File: config.mk
export PLATFORM = asap7
export DESIGN_NAME = clock_enable_sequencer
export DESIGN_NICKNAME = d
export VERILOG_FILES = /design/src/rtl/clock_enable_sequencer.sv
export SDC_FILE = /design/constraint.sdc
export NUM_CORES = 1
export LEC_CHECK = 0
export BUFFER_PORTS_ARGS = -buffer_cell BUFx4_ASAP7_75t_R
export CAP_MARGIN = 20
export CORE_UTILIZATION = 50
export CORNER = BC
export CTS_CLUSTER_DIAMETER = 5
export DETAILED_ROUTE_END_ITERATION = 6
export HOLD_SLACK_MARGIN = 12.0
export PLACE_DENSITY_LB_ADDON = 0.2
export SLEW_MARGIN = 15
export SYNTH_ARGS = -nofsm -noshare
export SYNTH_HDL_FRONTEND = slang
export SYNTH_SLANG_ARGS = --single-unit
File: constraint.sdc
# times in ps, capacitances in fF
create_clock -name clk -period 342 [get_ports clk]
set_input_delay 34.2 -clock clk [delete_from_list [all_inputs] [get_ports clk]]
set_output_delay 34.2 -clock clk [all_outputs]
set_load 1 [all_outputs]
File: src/rtl/clock_enable_sequencer.sv
// Single-clock enable sequencer: synchronises the board reset, releases per-channel
// resets in a staggered order and generates run-time programmable enable strobes.
module clock_enable_sequencer #(
    parameter int CLK_FREQUENCY = 100_000_000,
    parameter int NUM_CH        = 4,
    parameter int DIV_W         = 16,
    parameter int DEF_DIV       = 10,
    parameter int RST_STAGGER   = 16,
    parameter int SYNC_STAGES   = 2,
    localparam int CH_W         = $clog2(NUM_CH)
) (
    input  logic              clk,
    input  logic              rstb,
    input  logic              cfg_valid,
    output logic              cfg_ready,
    input  logic [CH_W-1:0]   cfg_ch,
    input  logic [DIV_W-1:0]  cfg_div,
    output logic [NUM_CH-1:0] en_out,
    output logic [NUM_CH-1:0] rstb_out,
    output logic              locked
);

    localparam int STG_W = (RST_STAGGER > 1) ? $clog2(RST_STAGGER) : 1;
    localparam logic [STG_W-1:0] STG_LAST = STG_W'(RST_STAGGER - 1);
    localparam logic [DIV_W-1:0] DIV_ONE  = DIV_W'(1);

    if (NUM_CH < 2 || NUM_CH > 16) begin : g_bad_num_ch
        $error("NUM_CH must be in the range 2..16");
    end
    if (RST_STAGGER < 1) begin : g_bad_stagger
        $error("RST_STAGGER must be at least 1");
    end
    if (SYNC_STAGES < 2) begin : g_bad_sync
        $error("SYNC_STAGES must be at least 2");
    end
    if (CLK_FREQUENCY < 1) begin : g_bad_freq
        $error("CLK_FREQUENCY must be positive");
    end

    typedef enum logic [1:0] {RST, SEQ, RUN} state_t;

    state_t                 state;
    logic [SYNC_STAGES-1:0] sync;
    logic                   rstb_sync;
    logic [STG_W-1:0]       stag_cnt;
    logic                   pend_valid;
    logic [CH_W-1:0]        pend_ch;
    logic [DIV_W-1:0]       pend_div;
    logic [DIV_W-1:0]       cnt [NUM_CH];
    logic [DIV_W-1:0]       div [NUM_CH];
    logic [NUM_CH-1:0]      wrap;
    logic [NUM_CH-1:0]      apply;
    logic                   in_range;
    logic                   xfer;

    always_ff @(posedge clk or negedge rstb) begin
        if (!rstb) begin
            sync <= '0;
        end else begin
            sync <= {sync[SYNC_STAGES-2:0], 1'b1};
        end
    end

    assign rstb_sync = sync[SYNC_STAGES-1];
    assign in_range  = (32'(cfg_ch) < NUM_CH);
    assign xfer      = cfg_valid && cfg_ready;

    // A wrap is the last cycle of a period; ratios of 0 and 1 wrap every cycle.
    always_comb begin
        wrap  = '0;
        apply = '0;
        for (int k = 0; k < NUM_CH; k++) begin
            wrap[k]  = rstb_out[k] && ((div[k] <= DIV_ONE) || (cnt[k] == div[k] - DIV_ONE));
            apply[k] = pend_valid && (pend_ch == CH_W'(k)) && wrap[k];
        end
    end

    always_ff @(posedge clk or negedge rstb) begin
        if (!rstb) begin
            state      <= RST;
            stag_cnt   <= '0;
            rstb_out   <= '0;
            locked     <= 1'b0;
            cfg_ready  <= 1'b0;
            pend_valid <= 1'b0;
            pend_ch    <= '0;
            pend_div   <= '0;
        end else begin
            case (state)
                RST, SEQ: begin
                    if (rstb_sync) begin
                        state <= SEQ;
                        if (stag_cnt == STG_LAST) begin
                            stag_cnt <= '0;
                            rstb_out <= {rstb_out[NUM_CH-2:0], 1'b1};
                            if (rstb_out[NUM_CH-2]) begin
                                state     <= RUN;
                                locked    <= 1'b1;
                                cfg_ready <= 1'b1;
                            end
                        end else begin
                            stag_cnt <= stag_cnt + STG_W'(1);
                        end
                    end
                end
                RUN: begin
                    if (|apply) begin
                        pend_valid <= 1'b0;
                        cfg_ready  <= 1'b1;
                    end else if (xfer) begin
                        pend_ch  <= cfg_ch;
                        pend_div <= cfg_div;
                        // Requests for channels that do not exist are swallowed.
                        if (in_range) begin
                            pend_valid <= 1'b1;
                            cfg_ready  <= 1'b0;
                        end
                    end
                end
                default: state <= RST;
            endcase
        end
    end

    // New ratios only take effect at a wrap, so no period is ever cut short.
    always_ff @(posedge clk or negedge rstb) begin
        if (!rstb) begin
            en_out <= '0;
            for (int k = 0; k < NUM_CH; k++) begin
                cnt[k] <= '0;
                div[k] <= DIV_W'(DEF_DIV);
            end
        end else begin
            for (int k = 0; k < NUM_CH; k++) begin
                en_out[k] <= wrap[k];
                if (!rstb_out[k]) begin
                    cnt[k] <= '0;
                end else if (apply[k]) begin
                    div[k] <= pend_div;
                    cnt[k] <= '0;
                end else if (wrap[k]) begin
                    cnt[k] <= '0;
                end else begin
                    cnt[k] <= cnt[k] + DIV_ONE;
                end
            end
        end
    end

endmodule

==> impl_metrics.prom, run 1 <==
# TYPE chip_impl_metric gauge
chip_impl_metric{name="irDropWorstVdd",unit="mV"} 5.729
chip_impl_metric{name="design.core.area",unit="um2"} 292.1
chip_impl_metric{name="sequentialPowerShare",unit=""} 0.297
chip_impl_metric{name="clockPowerShare",unit=""} 0.289
chip_impl_metric{name="first_pass_detailed_route_iteration_total",unit=""} 4
chip_impl_metric{name="finish.net_count",unit=""} 1350
chip_impl_info{name="crit_chain",value="AND4x1 -> AO21x1 -> OA211x2 -> OR5x1 -> OR5x1 -> OA33x2 -> AND4x2 -> BUFx6f -> AOI21x1 -> AO21x2 -> BUFx2"} 1
chip_impl_metric{name="drive_above_1_share",unit=""} 0.3209
chip_impl_metric{name="worst_ep_arrival_time",unit="ps"} 384
chip_impl_metric{name="post_synth.cell_area_avg",unit="um2"} 0.1430
chip_impl_metric{name="comb_power_frac",unit=""} 0.414
chip_impl_metric{name="total_grt_overflow",unit=""} 0
chip_impl_metric{name="first_iteration_detailed_routing_drc_count",unit=""} 221
chip_impl_metric{name="avgRoutedWirePerCell",unit="um"} 1.984
chip_impl_info{name="netlist.top_cell.by_area",value="DFFASRHQNx1"} 1
chip_impl_metric{name="gr-usage-all-layers",unit=""} 0.09908
chip_impl_info{name="cts_tree",value="built"} 1
chip_impl_metric{name="synth.yosys.seq_area_share",unit=""} 0.4225
chip_impl_metric{name="worst_hold_slack",unit="ps"} 21.10
chip_impl_info{name="critical_path.most_common_cell",value="OR5x1"} 1
chip_impl_metric{name="path_max_fanout",unit=""} 9
chip_impl_info{name="grt_setup_unrepaired",value="false"} 1
chip_impl_metric{name="placement.io_buffers",unit=""} 30
chip_impl_metric{name="grt_start_max_net_pins",unit=""} 49
chip_impl_metric{name="detail_route.wirelength",unit="um"} 2908
chip_impl_metric{name="cp_slowest_stage_delay",unit="ps"} 53
chip_impl_metric{name="die_h",unit="um"} 19.21
chip_impl_metric{name="clk_transition_reported_paths",unit="ps"} 14
chip_impl_metric{name="cp.depth",unit=""} 11
chip_impl_metric{name="cts_buffers",unit=""} 17
chip_impl_metric{name="route.antenna.remaining_nets",unit=""} 0
chip_impl_metric{name="yosys_warnings",unit=""} 1
chip_impl_metric{name="synth_cells",unit=""} 1035
chip_impl_metric{name="worstPathRequired",unit="ps"} 393
chip_impl_metric{name="final-setup-viol-count",unit=""} 0
chip_impl_metric{name="slew_headroom",unit=""} 0.4908
chip_impl_metric{name="async_flop_share",unit=""} 1.000
chip_impl_metric{name="detail_route.vias_per_cell",unit=""} 7.179
chip_impl_metric{name="reg2regPathDepth",unit=""} 11
chip_impl_metric{name="num_rows",unit=""} 63
chip_impl_metric{name="cp.buffers_inverters",unit=""} 2
chip_impl_metric{name="die_area",unit="um2"} 368.9
chip_impl_metric{name="timing.final.hold_violations",unit=""} 0
chip_impl_metric{name="final_core_utilization",unit=""} 0.5942
chip_impl_metric{name="dp_cells",unit=""} 1366
chip_impl_metric{name="cts_max_path_buffers",unit=""} 2
chip_impl_metric{name="grt_pass1_wl",unit="um"} 4689
chip_impl_info{name="result_of_the_run",value="finished clean"} 1
chip_impl_info{name="critical_path.top_delay_family",value="simple AND/OR/NAND/NOR gates"} 1
chip_impl_metric{name="switching_share",unit=""} 0.3724
chip_impl_info{name="worst_setup_path_start_kind",value="flop"} 1
chip_impl_metric{name="finalCriticalPeriod",unit="ps"} 333.0
chip_impl_metric{name="antenna_cells_inserted",unit=""} 0
chip_impl_metric{name="cts-htree-levels",unit=""} 4
chip_impl_metric{name="tritoncts_num_sinks",unit=""} 165
chip_impl_metric{name="power.density_cell_area",unit="nW/um2"} 12500
chip_impl_metric{name="detailedPlacementHpwl",unit="um"} 2101
chip_impl_metric{name="io-pin-count",unit=""} 31
chip_impl_info{name="critical_path.slowest_cell",value="DFFASRHQNx1"} 1
chip_impl_metric{name="fp.dieW",unit="um"} 19.21
chip_impl_metric{name="tns",unit="ps"} 0
chip_impl_metric{name="fin_crit_sh",unit=""} 0.9737
chip_impl_metric{name="finalClockSkew",unit="ps"} 9.107
chip_impl_metric{name="vias",unit=""} 10524
chip_impl_metric{name="timing.max_cap.violations",unit=""} 0
chip_impl_metric{name="netlist_area",unit="um2"} 148.0
chip_impl_metric{name="final.fill_count",unit=""} 1612
chip_impl_metric{name="area_growth_synth_to_finish",unit="%"} 17.25
chip_impl_metric{name="yosys.area.top_type_share",unit=""} 0.4225
chip_impl_info{name="synth_flop_cell",value="DFFASRHQNx1"} 1
chip_impl_metric{name="gp_routability_congestion",unit=""} 0.5744
chip_impl_info{name="cts.root.buffer_cell",value="BUFx4"} 1
chip_impl_metric{name="yosys_reg_bits",unit=""} 165
chip_impl_metric{name="drc",unit=""} 0
chip_impl_metric{name="hold_depth",unit=""} 5
chip_impl_metric{name="drv_slew",unit=""} 0
chip_impl_metric{name="clk-insertion-delay-late",unit="ps"} 68
chip_impl_info{name="path_class",value="reg -> reg"} 1
chip_impl_metric{name="power_report.internal_total",unit="W"} 0.001361
chip_impl_metric{name="tightest_slew",unit="ps"} 162.9
chip_impl_metric{name="initial_utilization",unit=""} 0.5068
chip_impl_metric{name="grt_pass1_vias",unit=""} 9426
chip_impl_metric{name="synth_cell_types",unit=""} 37
chip_impl_metric{name="clock.fmax",unit="MHz"} 3003
chip_impl_metric{name="stdcell_count",unit=""} 1466
chip_impl_info{name="crit_path_end_kind",value="flop"} 1
chip_impl_info{name="post_synth_main_area_contributors",value="DFFASRHQNx1 (42%), NAND2x1 (6.7%), XNOR2x2 (5.3%), AND3x1 (4.6%), OA21x2 (4.0%)"} 1
chip_impl_info{name="class_of_the_tightest_hold_or_removal_check",value="in -> reg"} 1
chip_impl_metric{name="total_leakage_power",unit="nW"} 101.0
chip_impl_metric{name="p_sw",unit="W"} 0.0008079
## tightest hold or removal path, delay by kind of cell
family,cells,cell delay (ps)
compound gates,1,13
buf+inv,4,52
## power by group through the flow
| stage | sequential, W | clock, W | combinational (W) |
|---|---|---|---|
| after floorplan | 0.000649 | 0 | 0.000717 |
| after global placement | 0.000655 | 0 | 0.000863 |
| after detailed placement | 0.000656 | 0 | 0.000867 |
| after CTS | 0.000644 | 0.000636 | 0.000894 |
| after global routing | 0.000648 | 0.000655 | 0.000940 |
| final | 0.000644 | 0.000627 | 0.000898 |
## through the flow
stage / area (um2) / setup slack (ps) / total power, W
finish: 173.6 / 8.978 / 0.002169
global route: 173.6 / 2.070 / 0.002243
CTS: 172.5 / 4.756 / 0.002174
detailed placement: 163.4 / 15.51 / 0.001523
global placement: 163.4 / 19.35 / 0.001518
floorplan: 155.2 / 16.32 / 0.001366
## worst paths after layout
path                                  start      endpoint  slack [ps]
worst min-delay path            cfg_div[15]  pend_div[15]          21
min in group asynchronous              rstb       div[17]          23
worst max-delay path                 div[7]  pend_div[11]           9
worst max register to register       div[7]  pend_div[11]           9
max in group asynchronous              rstb       div[59]         223
worst min register to register      sync[0]       sync[1]          31
## kinds of logic (layout without fill, tap and decap cells)
logic type | after synthesis | count (layout) | share of synthesized area
AO/OA/AOI/OAI | 203 | 203 | 0.1526
flip-flops | 165 | 165 | 0.4225
AND/OR/NAND/NOR | 449 | 449 | 0.2840
other | 1 | 166 | 0.0002955
XOR/XNOR | 79 | 79 | 0.08559
buffers and inverters | 138 | 278 | 0.05506
## sequential cells by signal, indices dropped and copies added, names as in the netlist, 2 cells and up
name / cells
cnt: 64
div: 64
pend_div: 16
en_out: 4
rstb_out: 4
stag_cnt: 4
pend_ch: 2
state: 2
sync: 2
## cells in the final DEF, fill, tap and decap left out, drive strengths merged
master | synthesis | layout
AO222 | 1 | 1
AO21 | 43 | 43
DFFASRHQN | 165 | 165
OR3 | 53 | 53
OA33 | 2 | 2
AO33 | 3 | 3
OAI21 | 27 | 27
NAND3 | 9 | 9
AND5 | 16 | 16
OA211 | 5 | 5
XOR2 | 30 | 30
CKINVDC | 0 | 1
OA21 | 58 | 58
AOI21 | 48 | 48
AOI211 | 7 | 7
OA22 | 4 | 4
AND4 | 49 | 49
AOI22 | 1 | 1
OR5 | 12 | 12
NOR2 | 36 | 36
NOR3 | 2 | 2
NAND2 | 113 | 113
OR4 | 12 | 12
AND3 | 78 | 78
OR2 | 27 | 27
INV | 81 | 90
TIEHI | 1 | 166
XNOR2 | 49 | 49
AO221 | 4 | 4
BUF | 57 | 187
AND2 | 42 | 42
## synthesized netlist by cell type, types with 2 or more instances
library cell	instances
AOI211x1	7
AO33x2	3
BUFx2	44
OAI21x1	27
AND3x1	78
OA211x2	5
OR5x1	12
BUFx4f	3
NAND3x1	9
AND5x1	15
DFFASRHQNx1	165
NOR2x1	36
OA22x2	4
XNOR2x2	49
NAND2x1	113
NOR3x1	2
XOR2x2	30
OA33x2	2
OR3x1	53
BUFx3	7
BUFx6f	3
AND4x1	48
AOI21x1	48
AND2x2	41
INVx1	81
OA21x2	58
OR4x1	12
AO221x1	4
OR2x2	27
AO21x2	9
AO21x1	34
## timing repair
item                                   4_1_cts  5_1_grt
setup endpoints to repair                    0       18
endpoints found under the hold margin       70        2
hold buffers                                58        2
setup buffers                                0       10
gates resized for setup                      0        1
## final cells by class
class	instances	area (um2)	area share
multi-input cells	731	77.30	0.4454
clock buffers	20	3.849	0.02218
tie cells	166	7.261	0.04183
flip-flops and latches	165	62.55	0.3604
well taps	126	3.674	0.02117
clock inverters	10	1.094	0.006300
repair buffers	167	14.29	0.08233
inverters	81	3.543	0.02041
## routing by layer
| metal | vias to the layer above | wire length (um) | global-route usage |
|---|---|---|---|
| M1 | 3991 | - | - |
| M2 | 6007 | 1138 | 0.2434 |
| M3 | 491 | 1477 | 0.2005 |
| M4 | 35 | 250 | 0.02093 |
| M5 | 0 | 40 | 0.02021 |
| M6 | 0 | 0 | 0 |
| M7 | - | 0 | 0 |
No activity file was read; power rests on OpenSTA's default activity.
==> inputs of run 2 (changes only) <==
--- a/config.mk
+++ b/config.mk
@@ -5,9 +5,10 @@
 export SDC_FILE = /design/constraint.sdc
 export NUM_CORES = 1
 export LEC_CHECK = 0
+export ABC_AREA = 1
 export BUFFER_PORTS_ARGS = -buffer_cell BUFx4_ASAP7_75t_R
 export CAP_MARGIN = 20
-export CORE_UTILIZATION = 50
+export CORE_UTILIZATION = 30
 export CORNER = BC
 export CTS_CLUSTER_DIAMETER = 5
 export DETAILED_ROUTE_END_ITERATION = 6
==> impl_metrics.prom, run 2 <==
# TYPE chip_impl_metric gauge
chip_impl_metric{name="final.fill_count",unit=""} 2527
chip_impl_metric{name="clk-insertion-delay-late",unit="ps"} 64
chip_impl_metric{name="yosys_warnings",unit=""} 1
chip_impl_info{name="reg_top3",value="cnt x64, div x64, pend_div x16"} 1
chip_impl_metric{name="synth-simple-area-share",unit=""} 0.3294
chip_impl_info{name="synthMostInstantiatedCell",value="INVx1"} 1
chip_impl_info{name="synth_flop_cell",value="DFFASRHQNx1"} 1
chip_impl_metric{name="grt_pass1_vias",unit=""} 9457
chip_impl_metric{name="reg2regPathDepth",unit=""} 17
chip_impl_metric{name="timing.max_cap.violations",unit=""} 0
chip_impl_metric{name="path_max_fanout",unit=""} 16
chip_impl_info{name="crit_path_end_kind",value="flop"} 1
chip_impl_metric{name="first_iteration_detailed_routing_drc_count",unit=""} 244
chip_impl_metric{name="slew_headroom",unit=""} 0.6249
chip_impl_metric{name="io-pin-count",unit=""} 31
chip_impl_metric{name="cts-htree-levels",unit=""} 4
chip_impl_metric{name="detail_route.wirelength",unit="um"} 3108
chip_impl_metric{name="regToRegSetupSlack",unit="ps"} 13
chip_impl_metric{name="clock.fmax",unit="MHz"} 3036
chip_impl_metric{name="drc",unit=""} 0
chip_impl_metric{name="total_leakage_power",unit="nW"} 109.0
chip_impl_info{name="worst_setup_path_start_kind",value="flop"} 1
chip_impl_metric{name="cts_buffers",unit=""} 17
chip_impl_metric{name="detailedPlacementHpwl",unit="um"} 2279
chip_impl_metric{name="area_growth_synth_to_finish",unit="%"} 20.26
chip_impl_metric{name="finalClockSkew",unit="ps"} 10.69
chip_impl_metric{name="fin_crit_sh",unit=""} 0.9632
chip_impl_metric{name="irDropWorstVdd",unit="mV"} 3.866
chip_impl_metric{name="num_rows",unit=""} 84
chip_impl_metric{name="cts_max_path_buffers",unit=""} 2
chip_impl_info{name="synth_comb_area_leader",value="simple AND/OR/NAND/NOR gates"} 1
chip_impl_info{name="cts_tree",value="built"} 1
chip_impl_metric{name="detail_route.vias_per_cell",unit=""} 6.226
chip_impl_metric{name="synth-xor-area-share",unit=""} 0.06289
chip_impl_metric{name="die_area",unit="um2"} 614.5
chip_impl_metric{name="hold_depth",unit=""} 5
chip_impl_metric{name="worstPathRequired",unit="ps"} 388
chip_impl_metric{name="design.core.area",unit="um2"} 515.6
chip_impl_metric{name="finish.net_count",unit=""} 1516
chip_impl_metric{name="finalCriticalPeriod",unit="ps"} 329.4
chip_impl_metric{name="gp_routability_congestion",unit=""} 0.5446
chip_impl_metric{name="first_pass_detailed_route_iteration_total",unit=""} 3
chip_impl_metric{name="post_placement_worst_setup_slack",unit="ps"} 6.549
chip_impl_info{name="synth_commonest_cells",value="INVx1 (202), NAND2x1 (199), DFFASRHQNx1 (165)"} 1
chip_impl_metric{name="synth_cell_types",unit=""} 35
chip_impl_metric{name="drive_above_1_share",unit=""} 0.2533
chip_impl_metric{name="route.antenna.remaining_nets",unit=""} 0
chip_impl_metric{name="yosys_reg_bits",unit=""} 165
chip_impl_metric{name="netlist_area",unit="um2"} 155.8
chip_impl_metric{name="tightest_slew",unit="ps"} 120.0
chip_impl_metric{name="layout_setup_ws",unit="ps"} 12.60
chip_impl_metric{name="synth-compound-area-share",unit=""} 0.1367
chip_impl_metric{name="total_grt_overflow",unit=""} 0
chip_impl_info{name="result_of_the_run",value="finished clean"} 1
chip_impl_info{name="hp-start",value="cfg_div[3]"} 1
chip_impl_metric{name="wl_m4",unit="um"} 139
chip_impl_info{name="cts.root.buffer_cell",value="BUFx8"} 1
chip_impl_metric{name="gr-usage-all-layers",unit=""} 0.06401
chip_impl_metric{name="avgRoutedWirePerCell",unit="um"} 1.854
chip_impl_metric{name="post_synth.cell_area_avg",unit="um2"} 0.1327
chip_impl_metric{name="grt_start_max_net_pins",unit=""} 41
chip_impl_metric{name="route.layer.m2.wl",unit="um"} 1452
chip_impl_metric{name="antenna_cells_inserted",unit=""} 0
chip_impl_metric{name="grt_pass1_wl",unit="um"} 4912
chip_impl_metric{name="yosys.area.top_type_share",unit=""} 0.4015
chip_impl_metric{name="worst_ep_arrival_time",unit="ps"} 376
chip_impl_info{name="post_synth_main_area_contributors",value="DFFASRHQNx1 (40%), NAND2x1 (11%), NOR2x1 (6.7%), INVx1 (5.7%), XOR2x2 (5.2%)"} 1
chip_impl_metric{name="die_h",unit="um"} 24.79
chip_impl_info{name="mostFrequentLayoutCell",value="INVx1"} 1
chip_impl_info{name="path_class",value="reg -> reg"} 1
chip_impl_metric{name="timing.final.hold_violations",unit=""} 0
chip_impl_metric{name="initial_utilization",unit=""} 0.3022
chip_impl_metric{name="tritoncts_num_sinks",unit=""} 165
chip_impl_metric{name="tns",unit="ps"} 0
chip_impl_metric{name="post_synth_fa_ha_maj_area_fraction",unit=""} 0
chip_impl_metric{name="final-setup-viol-count",unit=""} 0
chip_impl_metric{name="placement.io_buffers",unit=""} 30
chip_impl_info{name="netlist.top_cell.by_area",value="DFFASRHQNx1"} 1
chip_impl_info{name="whs_endpoint",value="pend_div[3]"} 1
chip_impl_metric{name="wl_m3",unit="um"} 1461
chip_impl_metric{name="drv_slew",unit=""} 0
chip_impl_metric{name="synth.yosys.seq_area_share",unit=""} 0.4015
chip_impl_info{name="most-common-layout-cells",value="INVx1 (202), NAND2x1 (195), TIEHIx1 (166)"} 1
chip_impl_metric{name="clk_transition_reported_paths",unit="ps"} 11
chip_impl_metric{name="power.density_cell_area",unit="nW/um2"} 8089
chip_impl_metric{name="fp.dieW",unit="um"} 24.79
chip_impl_metric{name="vias",unit=""} 10435
chip_impl_metric{name="synth_cells",unit=""} 1174
chip_impl_info{name="r2r-end",value="pend_div[13]"} 1
chip_impl_info{name="rr_startpoint",value="div[38]"} 1
chip_impl_metric{name="async_flop_share",unit=""} 1.000
chip_impl_info{name="class_of_the_tightest_hold_or_removal_check",value="in -> reg"} 1
run 2: changes by cell type after synthesis, moves of 17 or more:
cell and change:
NAND2x2 +25, AOI21x1 -17, OAI21x1 +30, OR2x2 -22, XNOR2x2 -40, AND4x1 -44
NAND2x1 +86, BUFx2 -26, INVx1 +121, NOR2x1 +84, XOR2x2 +21, OR3x1 -48
run 2: power by group:
part	internal [W]	switching [W]	total [W]
clock	0.000519	0.000336	0.000855
sequential	0.000480	0.0000209	0.000501
combinational	0.0000750	0.0000846	0.000160
run 2: final cells by class:
| type | count | area (um2) | share of cell area |
|---|---|---|---|
| Multi-Input combinational cell | 783 | 82.65 | 0.4411 |
| Sequential cell | 165 | 62.55 | 0.3338 |
| Timing Repair Buffer | 159 | 14.22 | 0.07587 |
| Inverter | 203 | 8.894 | 0.04747 |
| Tie cell | 166 | 7.261 | 0.03875 |
| Clock buffer | 23 | 6.065 | 0.03237 |
| Tap cell | 168 | 4.899 | 0.02615 |
| Clock inverter | 9 | 0.8311 | 0.004435 |
run 2: critical path, cell delays in order (launching register included):
cell and delay [ps]:
DFFASRHQNx1 59, NAND2x2 20, NOR2x1 20, NAND2x1 23
AOI21x1 14, NAND2x1 14, NAND2x1 10, NOR2x1 11
NAND3x1 9, OAI21x1 19, NAND3x2 12, NAND2x2 11
NOR2x2 11, NAND2x2 12, NOR2x2 13, BUFx12f 20
BUFx6f 17, OAI21x1 8
run 2: metal layers:
layer | share of wire | GRT usage
M2 | 0.47 | 0.1609
M3 | 0.47 | 0.1177
M4 | 0.045 | 0.01684
M5 | 0.017 | 0.01882
M6 | 0 | 0
M7 | 0 | 0
run 2: cells by family (layout without fill, tap and decap cells):
group | Yosys count | after routing
simple gates | 524 | 524
compound gates | 198 | 198
flops | 165 | 165
other cells | 1 | 166
buf+inv | 225 | 394
xor+xnor | 61 | 61
run 2: worst max-delay path by stage:
stage	slack, ps	endpoint	from
floorplan	13	pend_ch[0]	div[33]
global placement	12	pend_div[4]	div[32]
detailed placement	7	pend_div[15]	div[32]
CTS	2	pend_div[12]	div[32]
global route	-0.9	pend_div[13]	div[51]
finish	13	pend_div[13]	div[38]
run 2: what timing repair did:
| item | 4_1_cts | 5_1_grt |
|---|---|---|
| endpoints found under the hold margin | 53 | 0 |
| gates resized for setup | 0 | 6 |
| setup endpoints to repair | 0 | 18 |
| hold buffers | 57 | 0 |
| setup buffers | 0 | 42 |
run 2: metrics by stage:
stage               cell area [um2]  utilization  power [W]  hold slack [ps]  instances
finish                        187.4       0.3634   0.001516            18.08       1676
global route                  187.4       0.3634   0.001570            13.82       1676
CTS                           183.0       0.3549   0.001534            14.70       1634
detailed placement            171.9       0.3335  0.0006572            31.20       1545
global placement              171.9       0.3335  0.0006569            30.99       1545
floorplan                     163.0            -  0.0005902            8.408       1339
